==> config.mk <==
export PLATFORM = asap7
export DESIGN_NAME = uart_rx
export DESIGN_NICKNAME = d
export VERILOG_FILES = /design/src/rtl/uart_rx_pkg.sv /design/src/rtl/uart_sync.sv /design/src/rtl/uart_rx.sv
export SDC_FILE = /design/constraint.sdc
export NUM_CORES = 1
export LEC_CHECK = 0
export ABC_AREA = 1
export ABC_CLOCK_PERIOD_IN_PS = 470
export BUFFER_PORTS_ARGS = -buffer_cell BUFx4_ASAP7_75t_R
export CAP_MARGIN = 20
export CORE_AREA = 2 2 9.5 9.7
export CORNER = WC
export CTS_BUF_LIST = BUFx16f_ASAP7_75t_R
export DETAILED_ROUTE_END_ITERATION = 10
export DIE_AREA = 0 0 11.5 11.7
export PLACE_DENSITY = 0.83
export SLEW_MARGIN = 20
export SYNTH_ARGS = -nofsm -noshare
export SYNTH_HDL_FRONTEND = slang
export SYNTH_SLANG_ARGS = --single-unit
==> constraint.sdc <==
# times in ps, capacitances in fF
create_clock -name clk -period 470 [get_ports clk]
set_input_delay 70.5 -clock clk [delete_from_list [all_inputs] [get_ports clk]]
set_output_delay 70.5 -clock clk [all_outputs]
set_load 2 [all_outputs]
==> src/rtl/uart_rx_pkg.sv <==
// Shared definitions for the 16x-oversampled UART receiver.
//   BITLEN       : clk cycles per bit period (clk is the 16x baud tick).
//   PARITY_*     : parity mode codes; UART_TX uses the same values.
//   rx_state_e   : one-hot receiver states.
//   parity_bit() : parity bit a transmitter sends, given the XOR of the data.
package uart_rx_pkg;

    localparam int BITLEN      = 16;
    localparam int PARITY_NONE = 0;
    localparam int PARITY_ODD  = 1;
    localparam int PARITY_EVEN = 2;

    typedef enum logic [4:0] {
        ST_IDLE   = 5'b00001,
        ST_START  = 5'b00010,
        ST_DATA   = 5'b00100,
        ST_PARITY = 5'b01000,
        ST_STOP   = 5'b10000
    } rx_state_e;

    // Odd parity makes the total number of ones odd, so the bit is the
    // inverse of the data XOR; even parity sends the XOR itself.
    function automatic logic parity_bit(input logic xor_all, input int code);
        return (code == PARITY_ODD) ? ~xor_all : xor_all;
    endfunction

endpackage

==> src/rtl/uart_sync.sv <==
// Two-flop synchroniser for an asynchronous single-bit input.
//   clk : sampling clock
//   rst : asynchronous active-low reset; both flops load RESET_VAL
//   d   : asynchronous input
//   q   : synchronised output, two cycles behind d
module uart_sync #(
    parameter logic RESET_VAL = 1'b1
) (
    input  logic clk,
    input  logic rst,
    input  logic d,
    output logic q
);

    logic meta;

    always_ff @(posedge clk or negedge rst) begin
        if (!rst) begin
            meta <= RESET_VAL;
            q    <= RESET_VAL;
        end else begin
            meta <= d;
            q    <= meta;
        end
    end

endmodule

==> src/rtl/uart_rx.sv <==
// 16x-oversampled UART receiver, LSB first, optional parity, 1 or 2 stop bits.
//   clk          : 16x baud clock
//   rst          : asynchronous active-low reset
//   rx           : serial line, idles high
//   data         : last received word, held until the next data_valid
//   data_valid   : 1-cycle strobe; data and both error flags update with it
//   parity_error : parity mismatch of the last frame (0 when PARITY==0)
//   frame_error  : a stop bit of the last frame was sampled low
//   busy         : high from start-edge detection until back in IDLE
//
// Handshake: data_valid is a single-cycle strobe with no ready/back-pressure;
// the consumer must take data/flags before the next strobe (at least one frame
// later). The outputs hold their values between strobes.
module uart_rx
    import uart_rx_pkg::*;
#(
    parameter int BITS     = 8,
    parameter int STOPBITS = 1,
    parameter int PARITY   = 0
) (
    input  logic            clk,
    input  logic            rst,
    input  logic            rx,
    output logic [BITS-1:0] data,
    output logic            data_valid,
    output logic            parity_error,
    output logic            frame_error,
    output logic            busy
);

    localparam int CW = $clog2(BITLEN);
    localparam int IW = $clog2(BITS + 1);
    localparam logic [CW-1:0] CNT_HALF  = CW'(BITLEN / 2 - 1);
    localparam logic [CW-1:0] CNT_FULL  = CW'(BITLEN - 1);
    localparam logic [IW-1:0] IDX_LAST  = IW'(BITS - 1);
    localparam logic [IW-1:0] IDX_STOPS = IW'(STOPBITS);

    rx_state_e       state_q, state_d;
    logic            rx_s;
    logic [CW-1:0]   cnt;
    logic [IW-1:0]   bit_idx;
    logic [BITS-1:0] shreg;
    logic            perr, ferr;
    logic            armed;
    logic            mid;
    logic            stop_done;

    uart_sync #(.RESET_VAL(1'b1)) u_sync (
        .clk (clk),
        .rst (rst),
        .d   (rx),
        .q   (rx_s)
    );

    // Once START has re-aligned the counter to mid-bit, every later sample
    // falls exactly one bit period on, when the counter wraps.
    assign mid       = (cnt == CNT_FULL);
    // In STOP, bit_idx counts stop samples taken; reaching STOPBITS means the
    // frame is complete and this cycle publishes it.
    assign stop_done = (bit_idx == IDX_STOPS);

    always_ff @(posedge clk or negedge rst) begin
        if (!rst) state_q <= ST_IDLE;
        else      state_q <= state_d;
    end

    always_comb begin
        state_d = state_q;
        case (state_q)
            ST_IDLE:   if (armed && !rx_s) state_d = ST_START;
            ST_START:  if (cnt == CNT_HALF) state_d = rx_s ? ST_IDLE : ST_DATA;
            ST_DATA:   if (mid && bit_idx == IDX_LAST)
                           state_d = (PARITY != PARITY_NONE) ? ST_PARITY : ST_STOP;
            ST_PARITY: if (mid) state_d = ST_STOP;
            ST_STOP:   if (stop_done) state_d = ST_IDLE;
            default:   state_d = ST_IDLE;
        endcase
    end

    always_ff @(posedge clk or negedge rst) begin
        if (!rst) begin
            cnt          <= '0;
            bit_idx      <= '0;
            shreg        <= '0;
            perr         <= 1'b0;
            ferr         <= 1'b0;
            armed        <= 1'b0;
            data         <= '0;
            data_valid   <= 1'b0;
            parity_error <= 1'b0;
            frame_error  <= 1'b0;
            busy         <= 1'b0;
        end else begin
            data_valid <= 1'b0;
            busy       <= (state_d != ST_IDLE);
            // Disarmed on every return to IDLE so a line held low after a
            // frame (break) cannot be mistaken for a new start bit.
            armed      <= (state_q == ST_IDLE) ? (armed | rx_s) : 1'b0;
            case (state_q)
                ST_IDLE: begin
                    cnt     <= '0;
                    bit_idx <= '0;
                    perr    <= 1'b0;
                    ferr    <= 1'b0;
                end
                ST_START: begin
                    cnt <= (cnt == CNT_HALF) ? '0 : cnt + 1'b1;
                end
                ST_DATA: begin
                    cnt <= cnt + 1'b1;
                    if (mid) begin
                        shreg   <= {rx_s, shreg[BITS-1:1]};
                        bit_idx <= (bit_idx == IDX_LAST) ? '0 : bit_idx + 1'b1;
                    end
                end
                ST_PARITY: begin
                    cnt <= cnt + 1'b1;
                    if (mid) perr <= (rx_s != parity_bit(^shreg, PARITY));
                end
                ST_STOP: begin
                    cnt <= cnt + 1'b1;
                    if (mid && !stop_done) begin
                        ferr    <= ferr | ~rx_s;
                        bit_idx <= bit_idx + 1'b1;
                    end
                    if (stop_done) begin
                        data         <= shreg;
                        parity_error <= perr;
                        frame_error  <= ferr;
                        data_valid   <= 1'b1;
                    end
                end
                default: ;
            endcase
        end
    end

endmodule

# Word-level counts from Yosys, hierarchy flattened
# Index checks and enable logic that the tools add are counted.
# totals
out_inout_bits,12
wordCells,69
inputBits,3
reg_bits,38
# classes
n_eq_ne,14
reduce_logical,16
muxes,20
bitwise_logic,3
addsub,2
# ops
operator,count
$mux W5,5
$pmux W5 S5,1
$pmux W4 S3,2
$mux W4,4
$add A4 B1 Y4 const B,2
$eq A4 B3 Y1 const B,2
$reduce_and A2 Y1,4
$reduce_xor A8 Y1,1
$ne A2 B2 Y1 const B,3
$reduce_bool A3 Y1,2
$eq A5 B1 Y1 const B,1
$eq A5 B2 Y1 const B,1
$eq A5 B3 Y1 const B,1
$eq A5 B4 Y1 const B,1
$eq A5 B5 Y1 const B,1
$mux W1,5
$ne A5 B1 Y1 const B,1
$eq A4 B1 Y1 const B,1
$eq A4 B4 Y1 const B,1
$pmux W1 S2,2
$reduce_bool A2 Y1,2
$logic_and A1 B1 Y1,3
$mux W3,1
$reduce_and A3 Y1,1
other kinds (5),7

# Longest topological paths before layout
# Gate-level depths: netlist of the first run.
# logic_depth
word_depth,5
ltp_mapped,9
mapped_depth_nobuf,9

# Modules after synthesis
# A second synthesis of the first run with hierarchy kept.
# unflattened
cells_unflattened,220
area_unflattened_um2,32.528
# by_module_without_submodules
module,area_per_inst_um2,instances,cells_per_inst
uart_rx,31.580,1,215
uart_sync,0.948,1,5

# Worst setup path after synthesis of the first run
# OpenSTA, ideal clock, no wires.
# synth_timing
path_type,reg2reg
start,register state_q[2]
end,register cnt[0]
required_ps,433.8
setup_slack_ps,90.0
synth_period_minus_slack_ps,380.0
path_buffers,0
setup_ps,36.2
t_arrival_ps,343.8
path_stages_with_launch,10
cell_sequence,DFFASRHQNx1 -> NAND2x2 -> INVx2 -> NAND3x2 -> INVx4 -> NOR2x2 -> NAND2x2 -> NOR2x2 -> NAND2x1 -> NAND2x1
# synth_between
elab_chain_len,3
word_cells_on_any_way,8
classes_between,5 x eq/ne; 1 x mux; 2 x reduce/logical
# synth_lines
item,line_no,rtl
from (decl),uart_rx.sv:38,"rx_state_e state_q, state_d;"
from (signal assigned),uart_rx.sv:64,else state_q <= state_d;
"$eq A5 B5 Y1, or another cell as far along",uart_rx.sv:99,case (state_q)
$reduce_or A3 Y1 (no source line),--,
$pmux W4 S3 / $reduce_bool A3 Y1 (equally long branches),--,
to (signal assigned),uart_rx.sv:107,cnt <= (cnt == CNT_HALF) ? '0 : cnt + 1'b1;
to (signal assigned),uart_rx.sv:110,cnt <= cnt + 1'b1;
to (signal assigned),uart_rx.sv:117,cnt <= cnt + 1'b1;
to (decl),uart_rx.sv:40,logic [CW-1:0] cnt;
# Several ways; a longest one is shown, not always the timed one.
# A chain may end at the register's enable or synchronous reset.

# Worst setup path after layout of the first run
# layout_timing
start,register cnt[0]
end,register shreg[6]
# layout_between
elab_chain_len,2
# layout_lines
item,line_no,rtl
$eq A4 B4 Y1,uart_rx.sv:57,assign mid = (cnt == CNT_FULL);
$reduce_and A2 Y1 (no source line),--,
to (signal assigned),uart_rx.sv:112,"shreg <= {rx_s, shreg[BITS-1:1]};"
to (decl),uart_rx.sv:42,logic [BITS-1:0] shreg;
# No other way between the ends.

==> results_dict.tcl, run 1 <==
set metrics [dict create \
    status "finished, final reports clean" \
    synth_cell_type_count 29 \
    power_frac_seq 0.266 \
    wl_per_cell_um 1.50 \
    syn_inst 225 \
    ir_drop_v 0.00213 \
    drive_above_1_share 0.253 \
    synth_area_um2 32.1 \
    hold_viol 0 \
    synth.yosys.seq_area_share 0.449 \
    yosysWarnings 1 \
    min_period_over_period 0.883 \
    cts_setup_buffers 0 \
    dieArea_um2 135 \
    grt_pass1_wl_um 871 \
    area_growth_pct 19.2 \
    endpoint_kind "register" \
    tns_ps 0 \
    p_sw_frac 0.376 \
    cts_resized 0 \
    grt_max_degree 39 \
    intPower_mw 0.149 \
    slew_viol_final 0 \
    die_h_um 11.7 \
    switchingPower_mw 0.0898 \
    grt_use_total 0.0498 \
    worstPathArrival_ps 439 \
    ctsHoldBuffers 0 \
    clock-root-buffer "BUFx16f" \
    antenna_cells 0 \
    fmaxAchievable_mhz 2410 \
    maxSlewHeadroom 0.562 \
    place_ws_ps 56.0 \
    crit-reg2reg-launch "cnt[0]" \
    min_period_ps 415 \
    core-area_um2 53.9 \
    p_clk_frac 0.385 \
    final_antenna_net_count 0 \
    rsz0062_at_grt "false" \
    pin_count 15 \
    path_class "register to register" \
    syn_area_per_cell_um2 0.142 \
    cp-startpoint "cnt[0]" \
    drc 0 \
    clockBufferDepth 2 \
    cp_max_fo 12 \
    dieWidth_um 11.5 \
    numClockSinks 38 \
    skew_ps 3.41 \
    cts_htree_levels 2 \
    rows 27 \
    crit_buf_inv 1 \
    io_buffers 14 \
    setup_violations 0 \
    clkTransAtPathRegs_ps 15 \
    cts_tree "done" \
    globalplace.congestion 0.552 \
    setup_ws_ps 55.1 \
    cp_top_family "simple AND/OR/NAND/NOR gates" \
    grt_pass1_vias 1871 \
    cp_common_cell "NAND2x1" \
    worstPathCellList "NOR2x2 > AND3x2 > NAND2x1 > BUFx2 > NAND2x1 > OA21x2" \
    p_leak_nw 432 \
    clock_latency_ps 56 \
    cpPeakStageDelay_ps 116 \
    finalNetCount 283 \
    wirelength_um 502 \
    max_cap_viol_count 0 \
    cp.required_ps 494 \
    hp-class "input pin to register" \
    critPathSlowestCell "DFFASRHQNx1" \
    vias_per_cell 5.79 \
    worstMarginPinSlew_ps 140 \
    num_vias 1939 \
    place_hpwl_um 394 \
    drt_first_pass_iters 2 \
    p_comb_frac 0.349 \
    cts-buffers-inserted 5 \
    synth_seq_cells 38 \
    start_util 0.594 \
    min_from "rx" \
    startpoint_type "register" \
    p_per_area_nw_per_um2 6250 \
    grt_overflow 0 \
    first_iter_violations 47 \
]
area by class of cell:
class / count / area (um2)
Multi-Input combinational cell: 145 / 15.4
Timing Repair Buffer: 17 / 1.72
Fill cell: 291 / 15.7
Clock buffer: 5 / 1.60
Clock inverter: 3 / 0.248
Tie cell: 38 / 1.66
Sequential cell: 38 / 14.4
Tap cell: 54 / 1.57
Inverter: 35 / 1.65
stage by stage:
stage | instance area [um2] | hold slack [ps] | instances | util | total power [mW]
global placement | 36.4 | 67.8 | 327 | 0.674 | 0.147
CTS | 38.2 | 27.5 | 335 | 0.709 | 0.239
finish | 38.2 | 27.8 | 335 | 0.709 | 0.239
detailed placement | 36.4 | 69.5 | 327 | 0.674 | 0.148
floorplan | 33.7 | 27.7 | 262 | - | 0.138
global route | 38.2 | 26.2 | 335 | 0.709 | 0.247
placed cells by master, fill, tap and decap left out:
master / Yosys / layout
BUFx16f: 0 / 5
NOR2x1: 23 / 23
AND2x2: 12 / 12
OAI21x1: 19 / 19
AO32x1: 1 / 1
INVx4: 1 / 3
AND3x2: 1 / 1
INVx3: 1 / 2
AOI21x1: 6 / 6
NOR2x2: 5 / 5
INVx2: 3 / 3
NAND2x1: 25 / 25
OA21x2: 4 / 4
BUFx2: 2 / 2
AO21x1: 21 / 21
AND2x4: 1 / 1
DFFASRHQNx1: 38 / 38
BUFx4: 0 / 14
TIEHIx1: 1 / 38
NAND2x2: 6 / 6
XOR2x2: 5 / 5
NAND3x1: 2 / 2
NAND3x2: 1 / 1
OR3x1: 2 / 2
AND3x1: 5 / 5
XNOR2x2: 4 / 4
BUFx6f: 2 / 1
INVx1: 30 / 30
AND3x4: 1 / 1
OR3x2: 1 / 1
worst paths after layout:
path | endpoint | slack, ps | cells after the start
min in group asynchronous | cnt[1] | 41 | 1
setup reg to reg | shreg[6] | 55 | 6
max in group asynchronous | u_sync.meta | 350 | 1
hold / removal | u_sync.meta | 28 | 1
hold reg to reg | u_sync.q | 69 | 1
setup / recovery | shreg[6] | 55 | 6
state kept, by name, indices dropped and copies added, names as in the netlist:
name          flops
parity_error      1
frame_error       1
bit_idx           4
busy              1
data_valid        1
u_sync.q          1
cnt               4
state_q           5
perr              1
armed             1
u_sync.meta       1
ferr              1
data              8
shreg             8
routing by layer:
layer | track usage | wire (um)
M4 | 0.0163 | 35
M7 | 0 | 0
M2 | 0.107 | 195
M5 | 0.0162 | 12
M6 | 0 | 0
M3 | 0.102 | 259
kinds of logic (layout without fill, tap and decap cells):
| logic type | after synthesis | after routing | synth area share |
|---|---|---|---|
| simple gates | 85 | 85 | 0.269 |
| compound gates | 51 | 51 | 0.165 |
| buf+inv | 41 | 60 | 0.0705 |
| flops | 38 | 38 | 0.449 |
| xor+xnor | 9 | 9 | 0.0450 |
| other cells | 1 | 38 | 0.00136 |
cell usage after synthesis:
library cell | count | area (um2)
NAND2x2 | 6 | 0.875
INVx4 | 1 | 0.0875
BUFx3 | 2 | 0.175
NAND3x1 | 2 | 0.321
OR3x1 | 2 | 0.175
NOR2x2 | 5 | 0.729
OA21x2 | 4 | 0.408
AND2x2 | 12 | 1.05
INVx2 | 3 | 0.175
TIEHIx1 | 1 | 0.0437
INVx3 | 1 | 0.0729
BUFx6f | 2 | 0.292
XNOR2x2 | 4 | 0.642
BUFx2 | 2 | 0.146
AND3x2 | 1 | 0.102
AND3x4 | 1 | 0.204
NAND2x1 | 25 | 2.19
AO21x1 | 21 | 1.84
AOI21x1 | 6 | 0.700
NOR2x1 | 23 | 2.01
AO32x1 | 1 | 0.117
DFFASRHQNx1 | 38 | 14.4
INVx1 | 30 | 1.31
OAI21x1 | 19 | 2.22
AND3x1 | 5 | 0.437
XOR2x2 | 5 | 0.802
AND2x4 | 1 | 0.146
NAND3x2 | 1 | 0.292
OR3x2 | 1 | 0.102
worst register-to-register path: stages, from the launching register on:
cell and delay [ps]:
DFFASRHQNx1 116, NOR2x2 33, AND3x2 81, NAND2x1 35
BUFx2 56, NAND2x1 25, OA21x2 37
power by group through the flow:
stage	Clock (mW)	Combinational (mW)	Sequential, mW
2_1_floorplan	0	0.0737	0.0639
3_3_place_gp	0	0.0825	0.0642
3_5_place_dp	0	0.0830	0.0645
4_1_cts	0.0923	0.0833	0.0637
5_1_grt	0.0956	0.0877	0.0641
6_report	0.0919	0.0833	0.0636
No activity file was read; power rests on OpenSTA's default activity.
==> run 2: changes to the inputs <==
PLACE_DENSITY = 0.78   (was 0.83)
==> run 2 against run 1 <==
  * First-iteration DRC count fell by 30%
  * Combinational power fell by 2%
  * Power fell by 1.3%
  * Utilization fell by 0.14 points
  * Die area did not move
  * Fmax fell by 0.21%
  * Wire length fell by 0.20%
  * Sequential power barely moved
  * Register-to-register slack barely moved
  * Clock skew barely moved
==> results_dict.tcl, run 2 (synthesized netlist as in run 1, its figures left out) <==
set metrics [dict create \
    critPathSlowestCell "DFFASRHQNx1" \
    dieWidth_um 11.5 \
    grt_pass1_wl_um 857 \
    clock-root-buffer "BUFx16f" \
    core-area_um2 53.9 \
    min_delay_path_depth 1 \
    p_comb_frac 0.346 \
    r2r-end "bit_idx[1]" \
    grt_pass1_vias 1845 \
    worstPathArrival_ps 438 \
    tns_ps 0 \
    rows 27 \
    finalNetCount 283 \
    cpPeakStageDelay_ps 104 \
    top_regs "data: 8 flops, shreg: 8 flops, state_q: 5 flops" \
    drt_first_pass_iters 2 \
    p_leak_nw 430 \
    setup_violations 0 \
    clockBufferDepth 2 \
    wl_m4_um 32 \
    min_period_over_period 0.885 \
    p_clk_frac 0.384 \
    place_hpwl_um 384 \
    place_ws_ps 59.3 \
    min_period_ps 416 \
    hold_end "u_sync.meta" \
    endpoint_kind "register" \
    cp.required_ps 492 \
    power_frac_seq 0.270 \
    pin_count 15 \
    path_class "register to register" \
    fmaxAchievable_mhz 2410 \
    cts_htree_levels 2 \
    numClockSinks 38 \
    p_per_area_nw_per_um2 6180 \
    grt_use_total 0.0485 \
    intPower_mw 0.148 \
    dieArea_um2 135 \
    skew_ps 3.45 \
    crit-reg2reg-launch "state_q[0]" \
    wirelength_um 501 \
    antenna_cells 0 \
    min_from "rx" \
    hold_viol 0 \
    multi_input_area_um2 15.4 \
    cp_max_fo 9 \
    seq_area_um2 14.4 \
    drive_above_1_share 0.253 \
    grt_max_degree 39 \
    final_cell_mix "38 x DFFASRHQNx1, 38 x TIEHIx1, 30 x INVx1, 25 x NAND2x1, 23 x NOR2x1" \
    num-fill-cells 311 \
    io_buffers 14 \
    first_iter_violations 33 \
    start_util 0.594 \
    ir_drop_v 0.00230 \
    worstMarginPinSlew_ps 143 \
    rsz0062_at_grt "false" \
    cts_tree "done" \
    startpoint_type "register" \
    final_antenna_net_count 0 \
    grt_overflow 0 \
    cts_setup_buffers 0 \
    maxSlewHeadroom 0.553 \
    area_growth_pct 19.0 \
    worstRegToRegCells 7 \
    status "finished, final reports clean" \
    worstPathCellList "NAND2x1 > INVx1 > AND2x4 > NAND2x1 > AND2x2 > OAI21x1 > NAND2x1" \
    cp_common_cell "NAND2x1" \
    die_h_um 11.7 \
    ctsHoldBuffers 0 \
    clkTransAtPathRegs_ps 15 \
    vias_per_cell 5.78 \
    hp-class "input pin to register" \
    wl_per_cell_um 1.50 \
    num_vias 1937 \
    p_sw_frac 0.371 \
    total_power_mw 0.236 \
    globalplace.congestion 0.567 \
    wl_m2_um 200 \
    setup_ws_ps 54.3 \
    max_cap_viol_count 0 \
    slew_viol_final 0 \
    r2r_slack_ps 54 \
    cts-buffers-inserted 5 \
    dr_wl_m3_um 259 \
    timing.hold.ws_ps 28.9 \
    drc 0 \
    clock_latency_ps 56 \
    switchingPower_mw 0.0873 \
    cts_resized 0 \
]
## run 2: final cells by class
| cell class | instances | share of cell area |
|---|---|---|
| Multi-Input combinational cell | 145 | 0.403 |
| Sequential cell | 38 | 0.378 |
| Clock inverter | 3 | 0.00535 |
| Timing Repair Buffer | 17 | 0.0443 |
| Tap cell | 54 | 0.0413 |
| Clock buffer | 5 | 0.0420 |
| Tie cell | 38 | 0.0436 |
| Inverter | 35 | 0.0432 |
## run 2: per-layer routing
| layer | track usage | vias to the layer above | share of wire |
|---|---|---|---|
| M1 | - | 769 | - |
| M2 | 0.105 | 1075 | 0.40 |
| M3 | 0.103 | 78 | 0.52 |
| M4 | 0.0149 | 15 | 0.064 |
| M5 | 0.0125 | 0 | 0.018 |
| M6 | 0 | 0 | 0 |
| M7 | 0 | - | 0 |
## run 2: how the worst max path moves through the flow
stage	cells after the start	start	to	slack, ps
6_report	7	state_q[0]	bit_idx[1]	54
5_1_grt	7	state_q[1]	data[4]	40
4_1_cts	7	state_q[0]	bit_idx[1]	56
3_5_place_dp	7	state_q[0]	bit_idx[1]	59
3_3_place_gp	7	state_q[0]	bit_idx[2]	60
2_1_floorplan	9	state_q[2]	cnt[0]	90
## run 2: through the flow
step / utilization / instances / instance area, um2
2_1_floorplan: - / 262 / 33.7
3_3_place_gp: 0.674 / 327 / 36.3
3_5_place_dp: 0.674 / 327 / 36.3
5_1_grt: 0.707 / 335 / 38.1
6_report: 0.707 / 335 / 38.1
4_1_cts: 0.707 / 335 / 38.1
## run 2: power groups by stage
| stage | Clock, mW | Sequential (mW) | Combinational [mW] |
|---|---|---|---|
| after global routing | 0.0936 | 0.0642 | 0.0862 |
| after CTS | 0.0906 | 0.0637 | 0.0821 |
| after floorplan | 0 | 0.0639 | 0.0737 |
| final | 0.0904 | 0.0637 | 0.0815 |
| after global placement | 0 | 0.0645 | 0.0812 |
| after detailed placement | 0 | 0.0646 | 0.0819 |
## run 2: worst max-delay path: cells and delay by family, from the launching register on
family / cells / cell delay, ps
flops: 1 / 104
simple gates: 5 / 223
buf+inv: 1 / 35
compound gates: 1 / 18
==> run 3: changes to the inputs <==
ABC_CLOCK_PERIOD_IN_PS = 375   (was 470)
CORE_AREA = 2 2 9.8 10   (was 2 2 9.5 9.7)
DIE_AREA = 0 0 11.8 12   (was 0 0 11.5 11.7)
PLACE_DENSITY = 0.76   (was 0.78)
clock period = 375 ps   (was 470 ps; I/O delays follow)
==> run 3 against run 2 <==
  * Die area up 5.2%
  * Critical endpoint is now cnt[3]
  * Largest cell class unchanged
  * Clock power increased by 25%
  * Largest power group is now combinational cells
  * Highest routed layer unchanged
  * Fmax increased by 12%
  * Global-route usage fell by 0.11 points
  * Clock skew up 0.064 ps
  * Critical path depth increased by 2
==> results_dict.tcl, run 3 (synthesized netlist as in run 1, its figures left out) <==
set metrics [dict create \
    drt_first_pass_iters 3 \
    cts-buffers-inserted 5 \
    io_buffers 14 \
    final_area_um2 40.2 \
    rows 29 \
    fmaxAchievable_mhz 2700 \
    die_h_um 12 \
    grt_pass1_wl_um 889 \
    p_comb_frac 0.388 \
    clock_latency_ps 56 \
    p_per_area_nw_per_um2 7800 \
    cts_htree_levels 2 \
    wl_per_cell_um 1.42 \
    startpoint_type "register" \
    clkTransAtPathRegs_ps 16 \
    min_period_over_period 0.986 \
    postPlaceCellArea_um2 38.0 \
    total_power_mw 0.313 \
    gr-usage-m4 0.0134 \
    slew_viol_final 0 \
    antenna_cells 0 \
    tns_ps 0 \
    drive_above_1_share 0.321 \
    cts_tree "done" \
    worstPathArrival_ps 391 \
    finalNonFillerCells 363 \
    globalplace.congestion 0.539 \
    start_util 0.530 \
    setup_violations 0 \
    path_class "register to register" \
    power_frac_seq 0.250 \
    num_vias 2041 \
    grt_max_degree 39 \
    hold_viol 0 \
    grt_use_total 0.0474 \
    skew_ps 3.52 \
    dieArea_um2 142 \
    cp.required_ps 396 \
    place_ws_ps -7.85 \
    dp_cells 351 \
    multi_input_area_um2 15.4 \
    intPower_mw 0.197 \
    seq_area_um2 14.4 \
    place_hpwl_um 395 \
    status "finished, final reports clean" \
    max_cap_viol_count 0 \
    p_clk_frac 0.362 \
    dieWidth_um 11.8 \
    clockBufferDepth 2 \
    grt_util_m2 0.115 \
    use_m3 0.0918 \
    endpoint_kind "register" \
    cp_max_fo 4 \
    worstMarginPinSlew_ps 152 \
    p_leak_nw 476 \
    clock-root-buffer "BUFx16f" \
    rsz0062_at_grt "true" \
    timing.hold.ws_ps 14.0 \
    grt_overflow 0 \
    ir_drop_v 0.00297 \
    first_iter_violations 49 \
    area_growth_pct 25.4 \
    p_sw_frac 0.369 \
    grt_pass1_vias 1934 \
    num-fill-cells 314 \
    core-area_um2 60.5 \
    finalNetCount 307 \
    switchingPower_mw 0.116 \
    maxSlewHeadroom 0.524 \
    pin_count 15 \
    vias_per_cell 5.62 \
    setup_ws_ps 5.15 \
    top_regs "data: 8 flops, shreg: 8 flops, state_q: 5 flops" \
    grt_most_used_layer "M2" \
    numClockSinks 38 \
    wirelength_um 515 \
    drc 0 \
    min_period_ps 370 \
    final_antenna_net_count 0 \
    hp-class "input pin to register" \
    final_util 0.665 \
    final_cell_mix "38 x DFFASRHQNx1, 38 x TIEHIx1, 28 x INVx1, 25 x NAND2x1, 23 x NOR2x1" \
]
[run 3: cell count changes in the layout (fill, tap and decap cells not counted)]
| cell | before | now |
|---|---|---|
| AND3x1 | 5 | 4 |
| AND3x2 | 1 | 2 |
| BUFx2 | 2 | 22 |
| BUFx3 | 0 | 3 |
| BUFx5 | 1 | 0 |
| BUFx6f | 0 | 2 |
| INVx1 | 30 | 28 |
| INVx2 | 5 | 6 |
| INVx3 | 1 | 2 |
[run 3: final cells by class]
type	instances	area share
tie	38	0.0413
clock inverter	3	0.00508
sequential	38	0.358
timing repair buffer	41	0.0892
inverter	35	0.0421
tap	58	0.0421
clock buffer	5	0.0399
multi-input combinational	145	0.382
[run 3: critical path, stage by stage (launching register included)]
cell         delay, ps
DFFASRHQNx1        100
BUFx2               42
NOR2x1              19
NAND2x1             17
NOR2x1              27
INVx2               25
NAND2x2             27
BUFx3               38
OAI21x1             18
NAND2x1             22
[run 3: metal layers]
layer | vias to the layer above | part of all wire | wire (um)
M6 | 0 | 0 | 0
M2 | 1132 | 0.39 | 202
M4 | 16 | 0.083 | 43
M7 | - | 0 | 0
M5 | 0 | 0.016 | 8
M3 | 76 | 0.51 | 261
M1 | 817 | - | -
[run 3: final timing paths]
check                             from  slack, ps          end  cells after the start
max                         state_q[1]          5       cnt[3]                      9
min                                 rx         14  u_sync.meta                      1
max reg2reg                 state_q[1]          5       cnt[3]                      9
min reg2reg                u_sync.meta         68     u_sync.q                      1
max in group asynchronous          rst        261   state_q[0]                      1
min in group asynchronous          rst         28   data_valid                      1
[run 3: what timing repair did]
action,CTS,global route
endpoints found under the setup margin,5,19
resized for setup,2,4
pin swaps,0,7
hold buffers,0,0
setup buffers,1,3
[run 3: power groups by stage]
stage                     registers [mW]  logic, mW  clock network, mW
after CTS                         0.0786      0.118              0.114
after global placement            0.0795      0.116                  0
after global routing              0.0789      0.127              0.117
after floorplan                   0.0801     0.0923                  0
after detailed placement          0.0796      0.116                  0
final                             0.0785      0.122              0.113
